[config.mk]
export PLATFORM = ihp-sg13g2
export DESIGN_NAME = if_stage
export DESIGN_NICKNAME = d
export VERILOG_FILES = /design/src/rtl/if_stage.sv
export SDC_FILE = /design/constraint.sdc
export NUM_CORES = 1
export LEC_CHECK = 0
export BUFFER_PORTS_ARGS = -buffer_cell sg13g2_buf_2
export CAP_MARGIN = 30
export CORE_MARGIN = 22
export CORE_UTILIZATION = 35
export CTS_CLUSTER_DIAMETER = 100
export CTS_CLUSTER_SIZE = 6
export DETAILED_ROUTE_END_ITERATION = 16
export GPL_ROUTABILITY_DRIVEN = 0
export GPL_TIMING_DRIVEN = 0
export PLACE_DENSITY_LB_ADDON = 0.15
export SYNTH_ARGS = -nofsm -noshare
export SYNTH_HDL_FRONTEND = slang
export SYNTH_SLANG_ARGS = --single-unit
[constraint.sdc]
create_clock -name clk -period 4.5 [get_ports clk]
set_input_delay 0.9 -clock clk [delete_from_list [all_inputs] [get_ports clk]]
set_output_delay 0.9 -clock clk [all_outputs]
set_load 0.02 [all_outputs]
[src/rtl/if_stage.sv]
// Instruction fetch stage: single-outstanding request FSM feeding a prefetch
// queue, with a registered output stage toward decode.
module if_stage #(
    parameter int unsigned         ADDR_W   = 32,
    parameter int unsigned         INS_W    = 32,
    parameter logic [ADDR_W-1:0]   RESET_PC = '0,
    parameter int unsigned         DEPTH    = 4
) (
    input  logic              clk,
    input  logic              rst,
    input  logic              clr,
    input  logic              jump_en,
    input  logic [ADDR_W-1:0] jump_addr,
    input  logic              hold_en,
    output logic              imem_req,
    output logic [ADDR_W-1:0] imem_addr,
    input  logic              imem_ack,
    input  logic [INS_W-1:0]  imem_rdata,
    output logic [INS_W-1:0]  ins_o,
    output logic [ADDR_W-1:0] ins_addr_o,
    output logic              ins_valid_o
);

    localparam int unsigned PTR_W = $clog2(DEPTH);
    localparam int unsigned CNT_W = PTR_W + 1;
    localparam logic [INS_W-1:0] NOP = INS_W'(32'h0000_0013);

    typedef enum logic [1:0] {S_IDLE, S_WAIT, S_DROP} state_t;

    state_t              state_q, state_d;
    logic [ADDR_W-1:0]   fpc_q, fpc_d;
    logic [PTR_W-1:0]    rd_ptr_q, rd_ptr_d, wr_ptr_q, wr_ptr_d;
    logic [CNT_W-1:0]    count_q, count_d;
    logic [ADDR_W-1:0]   q_addr_q [DEPTH];
    logic [ADDR_W-1:0]   q_addr_d [DEPTH];
    logic [INS_W-1:0]    q_ins_q  [DEPTH];
    logic [INS_W-1:0]    q_ins_d  [DEPTH];
    logic [INS_W-1:0]    ins_q, ins_d;
    logic [ADDR_W-1:0]   ins_addr_q, ins_addr_d;
    logic                ins_valid_q, ins_valid_d;

    logic                flush_c, push_c, pop_c;
    logic [ADDR_W-1:0]   target_c;

    assign flush_c  = clr | jump_en;
    assign target_c = clr ? RESET_PC : jump_addr;
    assign push_c   = (state_q == S_WAIT) && imem_ack && !flush_c;
    assign pop_c    = !flush_c && !hold_en && (count_q != '0);

    // Request FSM: state register
    always_ff @(posedge clk or posedge rst) begin
        if (rst) state_q <= S_IDLE;
        else     state_q <= state_d;
    end

    // Request FSM: next state; a flushed in-flight request must have its ack swallowed in DROP
    always_comb begin
        state_d = state_q;
        case (state_q)
            S_IDLE: if (!flush_c && (count_q < CNT_W'(DEPTH))) state_d = S_WAIT;
            S_WAIT: begin
                if (flush_c)       state_d = imem_ack ? S_IDLE : S_DROP;
                else if (imem_ack) state_d = (count_d < CNT_W'(DEPTH)) ? S_WAIT : S_IDLE;
            end
            S_DROP: if (imem_ack) state_d = S_IDLE;
            default: state_d = S_IDLE;
        endcase
    end

    // Request FSM: outputs
    always_comb begin
        imem_req = 1'b0;
        if (state_q == S_WAIT) imem_req = 1'b1;
    end

    assign imem_addr = fpc_q;

    // Fetch PC, queue bookkeeping and output stage
    always_comb begin
        fpc_d       = fpc_q;
        rd_ptr_d    = rd_ptr_q;
        wr_ptr_d    = wr_ptr_q;
        count_d     = count_q;
        q_addr_d    = q_addr_q;
        q_ins_d     = q_ins_q;
        ins_d       = ins_q;
        ins_addr_d  = ins_addr_q;
        ins_valid_d = ins_valid_q;

        if (flush_c) begin
            fpc_d       = target_c;
            rd_ptr_d    = '0;
            wr_ptr_d    = '0;
            count_d     = '0;
            ins_d       = NOP;
            ins_addr_d  = '0;
            ins_valid_d = 1'b0;
        end else begin
            if (push_c) begin
                fpc_d              = fpc_q + ADDR_W'(4);
                q_addr_d[wr_ptr_q] = fpc_q;
                q_ins_d[wr_ptr_q]  = imem_rdata;
                wr_ptr_d           = wr_ptr_q + PTR_W'(1);
            end
            if (pop_c) rd_ptr_d = rd_ptr_q + PTR_W'(1);
            count_d = count_q + CNT_W'(push_c) - CNT_W'(pop_c);

            if (!hold_en) begin
                if (count_q != '0) begin
                    ins_d       = q_ins_q[rd_ptr_q];
                    ins_addr_d  = q_addr_q[rd_ptr_q];
                    ins_valid_d = 1'b1;
                end else begin
                    ins_d       = NOP;
                    ins_valid_d = 1'b0;
                end
            end
        end
    end

    always_ff @(posedge clk or posedge rst) begin
        if (rst) begin
            fpc_q       <= RESET_PC;
            rd_ptr_q    <= '0;
            wr_ptr_q    <= '0;
            count_q     <= '0;
            ins_q       <= NOP;
            ins_addr_q  <= '0;
            ins_valid_q <= 1'b0;
        end else begin
            fpc_q       <= fpc_d;
            rd_ptr_q    <= rd_ptr_d;
            wr_ptr_q    <= wr_ptr_d;
            count_q     <= count_d;
            ins_q       <= ins_d;
            ins_addr_q  <= ins_addr_d;
            ins_valid_q <= ins_valid_d;
        end
    end

    // Queue storage carries no reset; occupancy is tracked by count_q
    always_ff @(posedge clk) begin
        q_addr_q <= q_addr_d;
        q_ins_q  <= q_ins_d;
    end

    assign ins_o       = ins_q;
    assign ins_addr_o  = ins_addr_q;
    assign ins_valid_o = ins_valid_q;

endmodule

==> results of run 1 <==
## how the worst max path moves through the flow
stage,slack (ns),from,depth (start not counted),to
after global routing,1.59,clr,12,q_ins_q[124]
after CTS,1.66,clr,12,q_ins_q[124]
after floorplan,1.57,rst,1,count_q[0]
after detailed placement,1.29,clr,12,q_ins_q[115]
final,1.68,clr,12,q_ins_q[115]
after global placement,0.21,rst,2,ins_addr_o[4]
## metrics by stage
stage | util (%) | cells | hold slack [ns] | cell area [um^2] | setup slack (ns)
after floorplan | - | 1471 | 0.259 | 32100 | 1.57
after detailed placement | 40.1 | 1731 | 0.276 | 34200 | 1.29
after CTS | 44.4 | 1814 | 0.284 | 37900 | 1.66
after global placement | 39.3 | 1634 | 0.273 | 33500 | 0.214
final | 44.4 | 1814 | 0.280 | 37900 | 1.68
after global routing | 44.4 | 1814 | 0.301 | 37900 | 1.59
## flip-flops by register name (all words and copies together), names as in the netlist
signal       flops
ins_addr_o      32
count_q          3
q_ins_q        128
ins_o           32
wr_ptr_q         2
ins_valid_o      1
state_q          2
rd_ptr_q         2
q_addr_q       128
imem_addr       32
## cells in the mapped netlist
cell      instances  area, um^2
nor2b_1           5        45.4
nor2_1           28         203
a221oi_1          6        87.1
and2_1            5        45.4
or2_1             8        72.6
a22oi_1          34         369
nor4_2            6         131
buf_1            46         334
and4_1            4        58.1
buf_4            13         189
a21oi_1          24         218
and3_1            3        38.1
or4_1             1        14.5
xor2_1            6        87.1
o21ai_1          29         263
nand3b_1          1        12.7
tiehi             1        7.26
nand3_1          46         417
a21o_1            2        25.4
nor3_1           14         127
inv_1            44         240
and4_2            1        16.3
buf_2            26         236
mux2_1          258        4680
buf_8            36         849
dfrbpq_1        362       17700
nor4_1           10         109
nand2_1         102         740
xnor2_1          13         189
nand2b_1          1        9.07
nand4_1           9        98.0
nor2_2            2        21.8
mux4_1           64        2440
or3_1             1        12.7
nor3_2            5        81.6
## area by class of cell
class	instances	area (um^2)	area share (%)
Inverter	44	240	0.631
Multi-Input combinational cell	688	10600	28.0
Clock buffer	82	3700	9.75
Sequential cell	362	17700	46.7
Clock inverter	1	5.44	0.0143
Timing Repair Buffer	260	2180	5.75
Buffer	121	1610	4.24
Tie cell	256	1860	4.90
## per-layer routing
layer | track usage (%) | vias up
Metal5 | 0 | -
Metal3 | 13.5 | 121
Metal1 | - | 5644
Metal4 | 0.0263 | 0
Metal2 | 18.8 | 5059
## logic make-up (layout without fill, tap and decap cells)
kind of cell	count (synthesis)	after routing
other	1	256
flip-flops	362	362
AO/OA/AOI/OAI	95	95
multiplexers	322	322
AND/OR/NAND/NOR	252	252
XOR/XNOR	19	19
buffers and inverters	165	508
## placed cells by master (no fill, tap or decap), types with 6 or more instances in the layout
cell	Yosys	routed
mux4_1	64	64
buf_16	0	81
nor2_1	28	28
buf_4	13	13
or2_1	8	8
nor3_1	14	14
nand4_1	9	9
a221oi_1	6	6
mux2_1	258	258
inv_1	44	45
buf_1	46	143
o21ai_1	29	29
dfrbpq_1	362	362
nor4_2	6	6
xnor2_1	13	13
a22oi_1	34	34
tiehi	1	256
nand3_1	46	46
buf_8	36	37
buf_2	26	189
xor2_1	6	6
nor4_1	10	10
a21oi_1	24	24
nand2_1	102	102
## power groups by stage
stage	Clock [mW]	Combinational [mW]	Sequential [mW]
2_1_floorplan	0	0.262	4.62
4_1_cts	3.79	0.388	4.59
3_5_place_dp	0	0.385	4.62
6_report	3.76	0.387	4.59
5_1_grt	3.92	0.422	4.60
3_3_place_gp	0	0.369	4.63
## tightest hold or removal path, cell delays in order (launching register included)
cell and delay, ns:
dfrbpq_1 0.17, nand2_1 0.04, o21ai_1 0.04
==> metrics.txt, run 1 <==
RR Startpoint state_q[0]; internal power 7.37 mW; drt via density 5.97; Fill cells 4859; worst setup path class input port to register; crit path time final 2.82 ns; Clock power frac 43.0%; n_taps 0; critical path's top delay family buffers and inverters; Crit Reg-Reg Endpoint q_ins_q[115]; Post-Synthesis Cell Area 0.0302 mm^2; vias in the first global route 12000; worst hold path type register to register; Layout area overhead 25.6%; initial antenna violation count 0; Worst setup EP type register; Pre-Repair DR Iteration Count 4; Critical Path Max Stage Delay 0.41 ns; GRT overflow 0; max_cap viols 0; io pins 168; relative slew slack 79.7%; post-synthesis mux area share 23.6%; core area 0.0854 mm^2; diode count 0; Root Driver buf_16; max-fanout violation count 1; fin. max-slew vios 0; switching share of power 15.6%; WHS Path Cells 2; slowest stage cell on the critical path buf_1; clock latency on the worst-skew pair 0.32 ns; Hold Vio Cnt, Final 0; Buf/Inv on CP 8; CP Launch Type input port; # rows 77; Metal3 WL 32.0 mm; complex-gate fraction of the synthesized area 3.19%; fraction of layout cells with a size suffix above 1 18.4%; min-delay src ins_o[0]; Fmax 0.354 GHz; CP Cell Sequence buf_4 -> buf_1 -> or2_1 -> buf_4 -> or2_1 -> buf_2 -> nor3_2 -> buf_8 -> buf_1 -> buf_8 -> buf_1 -> mux2_1; simple logic cell fraction of the synthesized area 7.46%; violated checks fanout limit; sequential area share after synthesis 58.7%; Post-CTS Setup Inserts 0; largest family of logic cells by synthesized area multiplexers; Die ar. 0.114 mm^2; CP max FO 8; XOR/XNOR share of the synthesized area 0.913%; largest net degree at the start of global routing 17; die height 338 um; Arrival @ worst endpoint 3.01 ns; Setup Skew 0.00558 ns; uppermost layer routed Metal4; Final Power 8.74 mW; LEAKAGE 3230 nW; CTS tree built; Initial Utilization 35.4%; worst path required time 4.69 ns; YS warnings 1; H-tree depth 4; Port Buf Inserts 163; wire per inst 38.1 um; combinational power share 4.4%; Cell variety after synth 35; RSZ-0062 raised after global routing false; CTS Buf Count 78; Reg2Reg Depth 11; FF+latch count, synth 362; hold buffers post-CTS 0; Seq pwr share 52.6%; DR iter-0 viols 375; via count 10800; drt drc 0; total wire length 69.1 mm; Cells after Synth 1216; first-pass GRT wire length 99.2 mm; crit-path most repeated cell buf_1; Worst Hold Path EP ins_o[0]; Die W 338 um; Tcrit/Tclk final 62.7%; Post-CTS Resized 0; Layout Nets 1881; syn avg cell area 24.8 um^2; Power Density 230 mW/mm^2; final setup vio count 0; clock tree buffer depth 3; sw power 1.36 mW; status complete, but fails checks; HPWL Detailed 53.0 mm; All-Layer GR Usage 7.95%; Worst-path clk slew 0.02 ns; Slew @ Worst Pin 0.510 ns; CTS sink cnt 362; FF-to-FF setup slack 2.17 ns; maximum vdd drop 6.42 mV; final setup TNS 0 ns; ANT nets after route 0; wl on Metal2 35.9 mm; WL Metal4 1.20 mm
No activity file was read; power rests on OpenSTA's default activity.
==> run 2, diff against run 1 <==
- ABC_AREA: unset -> 1
- clock period: 4.5 -> 2.9 ns (I/O delays scaled with it)
==> metrics.txt, run 2 <==
status complete, but fails checks; violated checks fanout limit; share of the synthesized area in the top cell type 59.8% (+1.1 points); Initial Utilization 35.5% (+0.093 points); Fmax 0.377 GHz; Die W 335 um (-0.81%); max_cap viols 0 (unchanged); syn avg cell area 16.4 um^2 (-34%); Slew @ Worst Pin 0.515 ns (+0.00569 ns); hold buffers post-CTS 0 (unchanged); CTS Buf Count 78 (unchanged); Worst Hold Path EP q_ins_q[65]; Pre-Repair DR Iteration Count 5 (+1); Worst setup EP type register; Hold WS 0.283 ns (+0.00306 ns); Root Driver buf_16; Hold Vio Cnt, Final 0 (unchanged); Cell variety after synth 20 (-43%); clock tree buffer depth 3 (unchanged); CP Cell Sequence nand3_1 -> buf_4 -> nor3_2 -> buf_2 -> nand4_1 -> nor3_2 -> nand4_1 -> buf_2 -> nor3_2 -> nand4_1 -> nor3_2 -> nand4_1 -> nor3_2 -> buf_2 -> nand2_1 -> nand2_1 -> nand3_1 -> a22oi_1; Crit Reg-Reg Endpoint imem_addr[30]; WHS Path Cells 2 (unchanged); Worst-path clk slew 0.02 ns (about the same); RR Startpoint imem_addr[2]; commonest cells in the netlist 362 x dfrbpq_1, 354 x nand2_1, 327 x o21ai_1; Setup Skew 0.00661 ns (+0.00103 ns); final setup vio count 0 (unchanged); Placed Area 0.0340 mm^2 (-0.57%); max-fanout violation count 1 (unchanged); CTS sink cnt 362 (unchanged); relative slew slack 79.4% (-0.23 points); min-delay src q_ins_q[65]; first-pass GRT wire length 115 mm (+16%); drt via density 5.80 (-2.7%); Layout area overhead 27.7%; dpl cells 2376 (+37%); Post-Synthesis Cell Area 0.0296 mm^2 (-1.9%); Setup WS post-layout 0.247 ns (-1.43 ns); area leader, netlist dfrbpq_1; total wire length 79.3 mm (+15%); FF+latch count, synth 362 (unchanged); Post-synth top flop dfrbpq_1; die height 335 um (-0.81%); core area 0.0836 mm^2 (-2.1%); Power Density 385 mW/mm^2 (+67%); Tcrit/Tclk final 91.5%; crit-path most repeated cell nor3_2; YS warnings 1 (unchanged); CP Launch Type register; LEAKAGE 3050 nW (-5.7%); crit path time final 2.65 ns; utilization after layout 45.3% (+0.86 points); Cells after Synth 1812 (+49%); CTS tree built; Die ar. 0.112 mm^2 (-1.6%); Arrival @ worst endpoint 2.83 ns (-0.18 ns); ranking of synthesized cells by area dfrbpq_1 60%, o21ai_1 10%, nand2_1 8.7%; Layout Cells excl Fill 2475 (+36%); diode count 0 (unchanged); Largest regs q_addr_q (128), q_ins_q (128); fin. max-slew vios 0 (unchanged); vias in the first global route 15000 (+25%); drt drc 0 (unchanged); Finished Cell Area 0.0379 mm^2 (-0.21%); top-count cell post-synth dfrbpq_1; Layout Nets 2542 (+35%); maximum vdd drop 17.9 mV (+180%); DR iter-0 viols 740 (+97%); H-tree depth 4 (unchanged); initial antenna violation count 0 (unchanged); Reg2Reg Depth 18 (+7); Final Power 14.6 mW (+67%); worst path required time 3.08 ns (-1.61 ns); via count 14400 (+33%); Critical Path Max Stage Delay 0.23 ns (-0.18 ns); worst setup path class register to register; fraction of layout cells with a size suffix above 1 10.5% (-7.9 points); commonest non-fill, non-tap cell in the layout dfrbpq_1; io pins 168 (unchanged); worst hold path type register to register; most frequent cells in the layout 362 x dfrbpq_1, 354 x nand2_1, 327 x o21ai_1; wire per inst 32.0 um (-16%); critical path's top delay family simple AND/OR/NAND/NOR gates; CP max FO 5 (-3); Port Buf Inserts 167 (+2.5%); FF-to-FF setup slack 0.25 ns (-1.92 ns); n_taps 0 (unchanged); # rows 76 (-1.3%); All-Layer GR Usage 9.15% (+1.2 points); largest net degree at the start of global routing 17 (unchanged); ANT nets after route 0 (unchanged); final setup TNS 0 ns (unchanged); GRT overflow 0 (unchanged); clock latency on the worst-skew pair 0.31 ns (about the same); sequential area share after synthesis 59.8% (+1.1 points); Buf/Inv on CP 4 (-4); slowest stage cell on the critical path dfrbpq_1; pre-CTS setup slack -0.348 ns (-1.64 ns); HPWL Detailed 61.1 mm (+15%)
## run 2: tightest hold or removal path, delay by kind of cell (launching register included)
family / cells / cell delay, ns
and+or+nand+nor: 1 / 0.04
AOI/OAI and AO/OA: 1 / 0.04
DFF: 1 / 0.17
## run 2: power breakdown
group | switching (mW) | internal (mW)
sequential | 0.199 | 7.60
clock | 1.76 | 4.05
combinational | 0.594 | 0.352
## run 2: logic make-up (layout without fill, tap and decap cells)
family	Yosys count	count (layout)	share of synthesized area, %
compound gates	650	650	20.8
xor+xnor	4	4	0.196
buf+inv	283	691	6.00
flops	362	362	59.8
other cells	1	256	0.0245
simple gates	512	512	13.1
## run 2: how the worst max path moves through the flow
stage                 start            end  slack (ns)  cells past startpoint
2_1_floorplan           rst     count_q[0]        0.29                      1
3_3_place_gp            rst  imem_addr[15]       -1.09                      2
4_1_cts             jump_en   q_addr_q[14]       0.004                     11
5_1_grt        imem_addr[2]  imem_addr[30]       -0.04                     18
3_5_place_dp        jump_en   q_addr_q[17]       -0.35                     11
6_report       imem_addr[2]  imem_addr[30]        0.25                     18
## run 2: repair_timing
item                       in CTS  in global routing
pin swaps                       3                  8
setup buffers                   3                 13
setup endpoints to repair       6                152
resized for setup               0                  1
## run 2: layout make-up
cell class | count | area (um^2)
sequential | 362 | 17700
buffer | 130 | 943
clock buffer | 81 | 3670
tie | 256 | 1860
inverter | 153 | 835
multi-input combinational | 1166 | 10100
clock inverter | 2 | 14.5
timing repair buffer | 325 | 2670
fill | 5116 | 45700
## run 2: per-layer routing
metal	GRT usage (%)	share of wire, %	up-vias	wire length (um)
Metal1	-	-	7403	-
Metal2	21.5	51	6705	40200
Metal3	15.6	47	252	37300
Metal4	0.0797	2.3	4	1830
Metal5	0	0.043	-	34
